===== src/rtl/gray_pkg.sv =====
// Shared types and Gray/binary helpers for the gray_counter block set.
// Helpers work on a wide word so any WIDTH below GRAY_MAX_WIDTH can use them.
package gray_pkg;

  localparam int GRAY_DEFAULT_WIDTH = 4;
  localparam int GRAY_MAX_WIDTH     = 64;

  typedef logic [GRAY_MAX_WIDTH-1:0] gray_word_t;

  typedef enum logic [1:0] {
    CNT_HOLD,
    CNT_LOAD,
    CNT_UP,
    CNT_DOWN
  } cnt_op_t;

  function automatic gray_word_t bin2gray(input gray_word_t b);
    return b ^ (b >> 1);
  endfunction

  // Zero-extended inputs keep the upper prefix at 0, so the low WIDTH bits are exact.
  function automatic gray_word_t gray2bin(input gray_word_t g);
    gray_word_t r;
    r[GRAY_MAX_WIDTH-1] = g[GRAY_MAX_WIDTH-1];
    for (int i = GRAY_MAX_WIDTH - 2; i >= 0; i--) begin
      r[i] = r[i+1] ^ g[i];
    end
    return r;
  endfunction

endpackage


===== src/rtl/gray_to_bin_stage.sv =====
// One-cycle registered Gray-to-binary conversion channel (valid + data register).
// Data holds its last value whenever no request is presented.
module gray_to_bin_stage
  import gray_pkg::*;
#(
  parameter int WIDTH = GRAY_DEFAULT_WIDTH
) (
  input  logic             clk,
  input  logic             reset,
  input  logic             req_valid,
  input  logic [WIDTH-1:0] req_gray,
  output logic             res_valid,
  output logic [WIDTH-1:0] res_bin
);

  logic                            valid_reg;
  logic [WIDTH-1:0]                bin_reg;
  logic [WIDTH-1:0]                bin_next;
  logic [GRAY_MAX_WIDTH-WIDTH-1:0] unused_bin_hi;

  always_comb begin
    {unused_bin_hi, bin_next} = gray2bin(gray_word_t'(req_gray));
  end

  always_ff @(posedge clk) begin
    if (reset) begin
      valid_reg <= 1'b0;
      bin_reg   <= '0;
    end else begin
      valid_reg <= req_valid;
      if (req_valid) begin
        bin_reg <= bin_next;
      end
    end
  end

  assign res_valid = valid_reg;
  assign res_bin   = bin_reg;

endmodule


===== src/rtl/gray_counter.sv =====
// Registered Gray-code up/down counter with parallel load and wrap pulse, plus an
// independent conversion channel. Define GRAY_CNT_SAT_EN to saturate instead of wrapping.
module gray_counter
  import gray_pkg::*;
#(
  parameter int WIDTH = GRAY_DEFAULT_WIDTH
) (
  input  logic             clk,
  input  logic             reset,
  input  logic             en,
  input  logic             up,
  input  logic             load,
  input  logic [WIDTH-1:0] load_bin,
  output logic [WIDTH-1:0] gray,
  output logic [WIDTH-1:0] bin,
  output logic             wrap,
  input  logic             conv_valid_in,
  input  logic [WIDTH-1:0] conv_gray_in,
  output logic             conv_valid_out,
  output logic [WIDTH-1:0] conv_bin_out
);

  localparam logic [WIDTH-1:0] ALL_ONES = '1;

  cnt_op_t                         op;
  logic [WIDTH-1:0]                bin_reg, bin_next;
  logic [WIDTH-1:0]                gray_reg, gray_next;
  logic                            wrap_reg, wrap_next;
  logic [GRAY_MAX_WIDTH-WIDTH-1:0] unused_gray_hi;

  always_comb begin
    op = CNT_HOLD;
    if (load) begin
      op = CNT_LOAD;
    end else if (en) begin
      op = up ? CNT_UP : CNT_DOWN;
    end
  end

  // Gray is derived from the next binary value so both registers update together.
  always_comb begin
    bin_next  = bin_reg;
    wrap_next = 1'b0;
    case (op)
      CNT_LOAD: bin_next = load_bin;
      CNT_UP: begin
        if (bin_reg == ALL_ONES) begin
          wrap_next = 1'b1;
`ifdef GRAY_CNT_SAT_EN
          bin_next = bin_reg;
`else
          bin_next = '0;
`endif
        end else begin
          bin_next = bin_reg + WIDTH'(1);
        end
      end
      CNT_DOWN: begin
        if (bin_reg == '0) begin
          wrap_next = 1'b1;
`ifdef GRAY_CNT_SAT_EN
          bin_next = bin_reg;
`else
          bin_next = ALL_ONES;
`endif
        end else begin
          bin_next = bin_reg - WIDTH'(1);
        end
      end
      default: bin_next = bin_reg;
    endcase
    {unused_gray_hi, gray_next} = bin2gray(gray_word_t'(bin_next));
  end

  always_ff @(posedge clk) begin
    if (reset) begin
      bin_reg  <= '0;
      gray_reg <= '0;
      wrap_reg <= 1'b0;
    end else begin
      bin_reg  <= bin_next;
      gray_reg <= gray_next;
      wrap_reg <= wrap_next;
    end
  end

  assign bin  = bin_reg;
  assign gray = gray_reg;
  assign wrap = wrap_reg;

  gray_to_bin_stage #(
    .WIDTH(WIDTH)
  ) u_conv (
    .clk      (clk),
    .reset    (reset),
    .req_valid(conv_valid_in),
    .req_gray (conv_gray_in),
    .res_valid(conv_valid_out),
    .res_bin  (conv_bin_out)
  );

endmodule


===== config.mk =====
export PLATFORM = ihp-sg13g2
export DESIGN_NAME = gray_counter
export DESIGN_NICKNAME = d
export VERILOG_FILES = /design/src/rtl/gray_pkg.sv /design/src/rtl/gray_to_bin_stage.sv /design/src/rtl/gray_counter.sv
export SDC_FILE = /design/constraint.sdc
export NUM_CORES = 1
export LEC_CHECK = 0
export BUFFER_PORTS_ARGS = -buffer_cell sg13g2_buf_1
export CELL_PAD_IN_SITES_DETAIL_PLACEMENT = 0
export CELL_PAD_IN_SITES_GLOBAL_PLACEMENT = 2
export CORE_MARGIN = 22
export CORE_UTILIZATION = 30
export DETAILED_ROUTE_END_ITERATION = 8
export GPL_ROUTABILITY_DRIVEN = 0
export PLACE_DENSITY = 0.85
export SYNTH_ARGS = -nofsm -noshare
export SYNTH_HDL_FRONTEND = slang
export SYNTH_HIERARCHICAL = 1
export SYNTH_SLANG_ARGS = --single-unit
export TNS_END_PERCENT = 30

===== constraint.sdc =====
create_clock -name clk -period 2.4 [get_ports clk]
set_input_delay 0.24 -clock clk [delete_from_list [all_inputs] [get_ports clk]]
set_output_delay 0.24 -clock clk [all_outputs]
set_load 0.05 [all_outputs]

==> flow_metrics.env, run 1 <==
export IMPL_outcome="complete, no violations"
export IMPL_drv_fanout=0
export IMPL_power_ir_vdd_worst_uv=1130
export IMPL_clock_tree_htree_level_count=1
export IMPL_n_fill_cell=283
export IMPL_yosys_register_bits=13
export IMPL_cts_sinks=13
export IMPL_synthDominantCellAreaShare_pct=46.0
export IMPL_final_max_slew_viol_count=0
export IMPL_route_detailed_drc=0
export IMPL_setup_violations_final=0
export IMPL_cp_top_family="XOR/XNOR gates"
export IMPL_post_dp_hpwl_um=2210
export IMPL_max_slew_worst_pin_slew_ns=0.304
export IMPL_final_worst_path_period_share_pct=46.4
export IMPL_hold_path_end="u_conv/res_bin[3]"
export IMPL_worstSetupPathDepth=5
export IMPL_critical_path_endpoint_type="register"
export IMPL_hold_ws_ns=0.204
export IMPL_r2r_setup_slack_ns=1.29
export IMPL_synthesis_instances=85
export IMPL_cts_post_setup_buffers_inserted=0
export IMPL_post_synthesis_instance_area_um2=1380
export IMPL_die_area_um2=12500
export IMPL_cts_hold_buf=0
export IMPL_critPathSlowestCell="sg13g2_a221oi_1"
export IMPL_max_freq_mhz=898
export IMPL_post_cts_resized=0
export IMPL_cts_reportedPaths_clkPinSlew_ns=0.07
export IMPL_total_leakage_power_nw=171
export IMPL_ant_nets=0
export IMPL_core_um2=4350
export IMPL_path_max_fanout=8
export IMPL_grt_antenna_before_repair=0
export IMPL_grt_ovfl_total=0
export IMPL_crit_path_cell_trace="xnor2_1 > and2_1 > a221oi_1 > xor2_1 > nor2_1"
export IMPL_final_layout_size_suffix_gt1_share_pct=3.13
export IMPL_synthFlopType="sg13g2_dfrbpq_1"
export IMPL_critPathMaxStageDelay_ns=0.27
export IMPL_route_detailed_vias_per_inst=5.16
export IMPL_grt_usage_pct=2.95
export IMPL_most_frequent_cell_after_synthesis="sg13g2_dfrbpq_1"
export IMPL_wirelength_um=2640
export IMPL_std_cell_rows=17
export IMPL_grt_setup_unrepaired="false"
export IMPL_hold_path_class="in2reg"
export IMPL_start_util_pct=31.8
export IMPL_fin_nets=143
export IMPL_chipWidth_um=112
export IMPL_cts_buffers=3
export IMPL_synthToLayoutAreaGrowth_pct=21.6
export IMPL_synth_avg_cell_area_um2=16.3
export IMPL_grt_max_degree=9
export IMPL_cts_root_buf="sg13g2_buf_2"
export IMPL_worst_ep_required_time_ns=2.46
export IMPL_slew_limit_headroom_pct=87.9
export IMPL_ctsLongestPathBuffers=2
export IMPL_cts_tree="done"
export IMPL_report_final_hold_viol_count=0
export IMPL_clock_skew_final_ns=0.00637
export IMPL_iteration_count_of_the_initial_detailed_routing_pass=4
export IMPL_yosys_warnings=4
export IMPL_ys_types=24
export IMPL_dominant_cells_by_area_after_synthesis="sg13g2_dfrbpq_1 (46%), sg13g2_nor2_1 (5.8%), sg13g2_xnor2_1 (5.2%)"
export IMPL_powerDensity_nw_per_um2=284
export IMPL_grt_pass1_wl_um=4050
export IMPL_grt_pass1_vias=662
export IMPL_antenna_diode_count=0
export IMPL_number_of_design_rule_violations_left_by_the_first_detailed_router_iteration=24
export IMPL_cap_viol_max_count=0
export IMPL_clock_latency_ns=0.17
export IMPL_detailroute_via_count=660
export IMPL_routedWlPerCell_um=20.6
export IMPL_setup_tns_after_final_layout_ns=0
export IMPL_sequential_area_share_after_synthesis_pct=46.0
export IMPL_critical_path_n_buffers_inverters=0
export IMPL_worst_setup_path_type="reg2reg"
export IMPL_critical_path_arrival_ns=1.17
export IMPL_synth_area_leader_cell="sg13g2_dfrbpq_1"
export IMPL_worstReg2RegStart="bin[0]"
export IMPL_floorplan_io_pins=28
export IMPL_r2r_end="gray[0]"
export IMPL_startpoint_type="register"
export IMPL_holdPathStages=2
export IMPL_taps=0
export IMPL_chipHeight_um=112
export IMPL_r2r_cells=5
export IMPL_buffers_added_on_ports=27
export IMPL_yosys_top_cells_count="sg13g2_dfrbpq_1 (13), sg13g2_nor2_1 (11), sg13g2_and2_1 (5), sg13g2_xnor2_1 (5)"
export IMPL_final_util_pct=38.7
export IMPL_startpoint_of_the_lowest_slack_hold_path="reset"
export IMPL_layout_min_cycle_time_ns=1.11
metal layers:
layer | wire, µm | vias up | global-route usage, %
Metal4 | 20 | 0 | 0
Metal3 | 1010 | 7 | 4.23
Metal5 | 0 | - | 0
Metal2 | 1600 | 275 | 8.08
Metal1 | - | 378 | -
area by class of cell:
type / count / area, µm² / area share (%)
multi-input cells: 64 / 680 / 40.4
flip-flops and latches: 13 / 637 / 37.8
repair buffers: 30 / 218 / 12.9
tie cells: 13 / 94.3 / 5.60
clock buffers: 3 / 27.2 / 1.62
inverters: 4 / 21.8 / 1.29
clock inverters: 1 / 5.44 / 0.323
worst max path at each step:
stage,start,end
final,bin[0],gray[0]
after detailed placement,en,gray[2]
after floorplan,bin[0],gray[2]
after global routing,bin[0],gray[0]
after global placement,up,gray[0]
after CTS,bin[0],gray[0]
cell families after synthesis:
family	Yosys count	share of synthesized area [%]
buffers and inverters	6	3.80
AND/OR/NAND/NOR	43	30.3
XOR/XNOR	7	7.34
other	2	1.05
flip-flops	13	46.0
AO/OA/AOI/OAI	14	11.5
cell usage in the layout, fill, tap and decap left out:
cell type	count
sg13g2_nand2b_1	2
sg13g2_nor3_1	1
sg13g2_and2_1	5
sg13g2_tiehi	13
sg13g2_a221oi_1	4
sg13g2_nand3_1	4
sg13g2_a21o_1	3
sg13g2_nand2_1	4
sg13g2_o21ai_1	3
sg13g2_nor4_2	1
sg13g2_nor2_1	11
sg13g2_nand3b_1	4
sg13g2_and4_1	2
sg13g2_xor2_1	2
sg13g2_nand4_1	1
sg13g2_nor4_1	1
sg13g2_a21oi_1	4
sg13g2_buf_2	3
sg13g2_inv_1	5
sg13g2_and3_1	4
sg13g2_nor2b_1	3
sg13g2_buf_1	30
sg13g2_xnor2_1	5
sg13g2_dfrbpq_1	13
per-stage QoR:
stage	power, mW	setup slack [ns]	area (µm²)	std cells
2_1_floorplan	0.392	1.29	1460	96
3_3_place_gp	0.417	1.16	1650	124
3_5_place_dp	0.419	1.12	1650	124
4_1_cts	0.484	1.27	1680	128
5_1_grt	0.497	1.18	1680	128
6_report	0.479	1.29	1680	128
where the power goes:
| part | switching [mW] | internal (mW) |
|---|---|---|
| clock | 0.0405 | 0.0263 |
| combinational | 0.0644 | 0.0292 |
| sequential | 0.00745 | 0.311 |
| total | 0.112 | 0.366 |
Power figures use the tool's default switching activity.
==> inputs of run 2 (changes only) <==
clock period = 1.07 ns   (was 2.4 ns; I/O delays follow)
==> flow_metrics.env, run 2 (same netlist as run 1, synthesis figures left out) <==
export IMPL_power_ir_vdd_worst_uv=4010
export IMPL_std_cell_rows=17
export IMPL_clock_tree_htree_level_count=1
export IMPL_buffers_added_on_ports=27
export IMPL_wirelength_um=2650
export IMPL_antenna_diode_count=0
export IMPL_grt_max_degree=9
export IMPL_ant_nets=0
export IMPL_routedWlPerCell_um=19.9
export IMPL_fin_nets=148
export IMPL_number_of_design_rule_violations_left_by_the_first_detailed_router_iteration=22
export IMPL_outcome="complete, no violations"
export IMPL_r2r_cells=5
export IMPL_hold_ws_ns=0.132
export IMPL_taps=0
export IMPL_total_leakage_power_nw=165
export IMPL_core_um2=4350
export IMPL_chipWidth_um=112
export IMPL_layout_common_cells="sg13g2_buf_1 (33), sg13g2_tiehi (13), sg13g2_nor2_1 (11), sg13g2_dfrbpq_1 (11)"
export IMPL_detailroute_via_count=651
export IMPL_floorplan_io_pins=28
export IMPL_most_frequent_standard_cell_in_the_layout_excluding_fill_and_tap_cells="sg13g2_buf_1"
export IMPL_clock_latency_ns=0.17
export IMPL_post_dp_hpwl_um=2290
export IMPL_critical_path_endpoint_type="register"
export IMPL_cts_tree="done"
export IMPL_cts_reportedPaths_clkPinSlew_ns=0.07
export IMPL_chipHeight_um=112
export IMPL_route_detailed_drc=0
export IMPL_r2r_setup_slack_ns=0.10
export IMPL_power_mw=1.08
export IMPL_n_fill_cell=296
export IMPL_synthToLayoutAreaGrowth_pct=24.8
export IMPL_cts_buffers=3
export IMPL_layout_min_cycle_time_ns=0.967
export IMPL_startpoint_type="register"
export IMPL_max_freq_mhz=1030
export IMPL_clock_skew_final_ns=0.00850
export IMPL_cap_viol_max_count=0
export IMPL_powerDensity_nw_per_um2=625
export IMPL_critical_path_arrival_ns=1.01
export IMPL_grt_ovfl_total=0
export IMPL_grt_pass1_wl_um=4540
export IMPL_route_detailed_vias_per_inst=4.89
export IMPL_slew_limit_headroom_pct=91.1
export IMPL_final_layout_size_suffix_gt1_share_pct=6.02
export IMPL_hold_path_class="in2reg"
export IMPL_holdPathStages=2
export IMPL_drv_fanout=0
export IMPL_max_slew_worst_pin_slew_ns=0.222
export IMPL_worst_setup_path_type="reg2reg"
export IMPL_setup_violations_final=0
export IMPL_start_util_pct=31.8
export IMPL_final_max_slew_viol_count=0
export IMPL_iteration_count_of_the_initial_detailed_routing_pass=4
export IMPL_grt_setup_unrepaired="true"
export IMPL_grt_pass1_vias=776
export IMPL_cts_root_buf="sg13g2_buf_2"
export IMPL_path_max_fanout=5
export IMPL_final_worst_path_period_share_pct=90.4
export IMPL_grt_usage_pct=3.26
export IMPL_report_final_hold_viol_count=0
export IMPL_ctsLongestPathBuffers=2
export IMPL_grt_antenna_before_repair=0
export IMPL_setup_tns_after_final_layout_ns=0
export IMPL_worst_ep_required_time_ns=1.11
export IMPL_cts_sinks=13
export IMPL_die_area_um2=12500
run 2: cell count changes in the layout (fill, tap and decap cells not counted):
| cell | before | now |
|---|---|---|
| sg13g2_buf_1 | 30 | 33 |
| sg13g2_dfrbpq_2 | 0 | 2 |
| sg13g2_dfrbpq_1 | 13 | 11 |
| sg13g2_buf_2 | 3 | 5 |
run 2: worst paths after layout:
check                          from                 to
setup / recovery             bin[2]            gray[2]
hold / removal                reset  u_conv/res_bin[3]
setup reg to reg             bin[2]            gray[2]
hold reg to reg   u_conv/res_bin[2]  u_conv/res_bin[2]
run 2: worst max-delay path: stages, from the launching register on:
cell and delay, ns:
sg13g2_dfrbpq_1 0.24, sg13g2_and3_1 0.17, sg13g2_nand3b_1 0.09, sg13g2_nand3b_1 0.14, sg13g2_a21o_1 0.15, sg13g2_a21oi_1 0.06
run 2: cell type report:
class / instances / area, µm² / share of cell area [%]
inverter: 4 / 21.8 / 1.26
clock buffer: 3 / 27.2 / 1.58
tie: 13 / 94.3 / 5.46
clock inverter: 1 / 5.44 / 0.315
timing repair buffer: 35 / 258 / 14.9
multi-input combinational: 64 / 680 / 39.4
sequential: 13 / 640 / 37.1
run 2: where the power goes:
group / internal (mW) / total [mW] / switching, mW
clock: 0.0590 / 0.149 / 0.0896
combinational: 0.0712 / 0.217 / 0.145
sequential: 0.699 / 0.715 / 0.0157
run 2: layer usage:
layer,GRT usage (%),wire (µm),up-vias
Metal1,-,-,389
Metal2,8.51,1590,260
Metal3,4.98,1050,2
Metal4,0,9,0
Metal5,0,0,-
run 2: what timing repair did:
| item | 4_1_cts | 5_1_grt |
|---|---|---|
| hold buffers | 0 | 0 |
| setup buffers | 1 | 1 |
| cloned | 0 | 0 |
| gates resized for setup | 0 | 1 |
| endpoints found under the setup margin | 2 | 2 |
| pin swaps | 1 | 2 |
run 2: metrics by stage:
stage / std cells / worst slack [ns] / util [%] / instance area (µm²)
floorplan: 96 / 0.0569 / - / 1470
global placement: 127 / 0.0143 / 38.5 / 1680
detailed placement: 127 / 0.00143 / 38.5 / 1680
CTS: 132 / 0.0762 / 39.5 / 1720
global route: 133 / -0.00157 / 39.7 / 1730
finish: 133 / 0.103 / 39.7 / 1730
==> inputs of run 3 (changes only) <==
CORE_UTILIZATION = 31   (was 30)
PLACE_DENSITY = 0.87   (was 0.85)
==> flow_metrics.env, run 3 (same netlist as run 1, synthesis figures left out) <==
export IMPL_n_fill_cell=296
export IMPL_cts_buffers=3
export IMPL_critical_path_endpoint_type="register"
export IMPL_grt_ovfl_total=0
export IMPL_cts_tree="done"
export IMPL_cts_root_buf="sg13g2_buf_2"
export IMPL_grt_pass1_wl_um=4410
export IMPL_cap_viol_max_count=0
export IMPL_number_of_design_rule_violations_left_by_the_first_detailed_router_iteration=30
export IMPL_finalInstanceArea_um2=1760
export IMPL_cts_sinks=13
export IMPL_outcome="complete, no violations"
export IMPL_most_frequent_standard_cell_in_the_layout_excluding_fill_and_tap_cells="sg13g2_buf_1"
export IMPL_buffers_added_on_ports=27
export IMPL_ctsLongestPathBuffers=2
export IMPL_final_layout_size_suffix_gt1_share_pct=5.84
export IMPL_chipHeight_um=111
export IMPL_grt_pass1_vias=717
export IMPL_power_ir_vdd_worst_uv=3840
export IMPL_final_worst_path_period_share_pct=92.1
export IMPL_ant_nets=0
export IMPL_grt_usage_pct=3.29
export IMPL_dr_wl_metal4_um=9
export IMPL_wirelength_um=2620
export IMPL_powerDensity_nw_per_um2=618
export IMPL_setup_violations_final=0
export IMPL_total_leakage_power_nw=159
export IMPL_hold_path_class="in2reg"
export IMPL_worst_setup_path_type="reg2reg"
export IMPL_drv_fanout=0
export IMPL_slew_limit_headroom_pct=90.8
export IMPL_placedInstanceArea_um2=1700
export IMPL_grt_setup_unrepaired="true"
export IMPL_r2r_setup_slack_ns=0.08
export IMPL_startpoint_of_the_lowest_slack_hold_path="reset"
export IMPL_final_max_slew_viol_count=0
export IMPL_holdPathStages=2
export IMPL_metal2Wirelength_um=1530
export IMPL_iteration_count_of_the_initial_detailed_routing_pass=3
export IMPL_crit_path_cell_trace="buf_1 > xnor2_1 > and2_1 > a221oi_1 > buf_2 > xor2_1 > nor2_1"
export IMPL_cts_reportedPaths_clkPinSlew_ns=0.07
export IMPL_startpoint_type="register"
export IMPL_worst_ep_required_time_ns=1.13
export IMPL_floorplan_io_pins=28
export IMPL_clock_tree_htree_level_count=1
export IMPL_start_util_pct=32.3
export IMPL_layout_common_cells="sg13g2_buf_1 (37), sg13g2_tiehi (13), sg13g2_nor2_1 (11), sg13g2_dfrbpq_1 (11)"
export IMPL_r2r_end="gray[0]"
export IMPL_fin_nets=152
export IMPL_cts_hold_buf=0
export IMPL_hold_path_end="u_conv/res_bin[2]"
export IMPL_grt_max_degree=9
export IMPL_die_area_um2=12300
export IMPL_synthToLayoutAreaGrowth_pct=26.9
export IMPL_critPathMaxStageDelay_ns=0.22
export IMPL_setup_tns_after_final_layout_ns=0
export IMPL_critPathSlowestCell="sg13g2_dfrbpq_2"
export IMPL_antenna_diode_count=0
export IMPL_grt_antenna_before_repair=0
export IMPL_chipWidth_um=111
export IMPL_wl_metal3_um=1080
export IMPL_layout_min_cycle_time_ns=0.985
export IMPL_post_dp_hpwl_um=2170
export IMPL_report_final_hold_viol_count=0
export IMPL_detailroute_via_count=668
export IMPL_path_max_fanout=7
export IMPL_max_slew_worst_pin_slew_ns=0.231
export IMPL_route_detailed_drc=0
export IMPL_worstReg2RegStart="bin[0]"
export IMPL_clock_skew_final_ns=0.00341
export IMPL_clock_latency_ns=0.17
export IMPL_core_um2=4290
export IMPL_max_freq_mhz=1010
export IMPL_critical_path_arrival_ns=1.05
export IMPL_routedWlPerCell_um=19.1
export IMPL_std_cell_rows=17
export IMPL_taps=0
export IMPL_top_layer="Metal4"
export IMPL_r2r_cells=7
export IMPL_route_detailed_vias_per_inst=4.88
## run 3: cell count changes in the layout (fill, tap and decap cells not counted)
| cell | change |
|---|---|
| sg13g2_buf_1 | +4 |
## run 3: repair_timing
item                                    CTS  global route
endpoints found under the setup margin    0             2
resized for setup                         0             2
setup buffers                             0             3
## run 3: worst max path at each step
stage,from,end,slack [ns]
2_1_floorplan,bin[0],gray[2],0.06
3_3_place_gp,en,gray[2],0.06
3_5_place_dp,en,gray[2],0.06
4_1_cts,bin[1],gray[2],0.06
5_1_grt,bin[0],gray[2],-0.04
6_report,bin[0],gray[0],0.08
## run 3: through the flow
step | hold slack [ns] | total power [mW] | util [%] | std cells | worst slack (ns)
2_1_floorplan | 0.160 | 0.880 | - | 96 | 0.0569
3_3_place_gp | 0.287 | 0.945 | 39.6 | 130 | 0.0551
3_5_place_dp | 0.294 | 0.946 | 39.6 | 130 | 0.0567
4_1_cts | 0.129 | 1.10 | 40.4 | 134 | 0.0591
5_1_grt | 0.132 | 1.14 | 41.0 | 137 | -0.0424
6_report | 0.136 | 1.09 | 41.0 | 137 | 0.0847
## run 3: per-layer routing
layer | GRT usage [%] | vias up
Metal5 | 0 | -
Metal4 | 0 | 0
Metal3 | 4.91 | 4
Metal2 | 8.74 | 267
Metal1 | - | 397
## run 3: worst max-delay path: cells and delay by family, from the launching register on
kind | cells | cell delay (ns)
xor gates and xnor gates | 2 | 0.20
AOI/OAI and AO/OA | 1 | 0.12
buffers and inverters | 2 | 0.21
DFF | 1 | 0.22
and+or+nand+nor | 2 | 0.13
## run 3: layout make-up
class / count / area [µm²] / share of cell area [%]
clock buffers: 3 / 27.2 / 1.55
clock inverters: 1 / 5.44 / 0.310
inverters: 4 / 21.8 / 1.24
multi-input cells: 64 / 680 / 38.7
flip-flops and latches: 13 / 640 / 36.5
tie cells: 13 / 94.3 / 5.37
repair buffers: 39 / 287 / 16.3
## run 3: power breakdown
part / total (mW) / switching, mW / internal, mW
Combinational: 0.222 / 0.148 / 0.0741
Sequential: 0.713 / 0.0140 / 0.699
Clock: 0.150 / 0.0911 / 0.0591
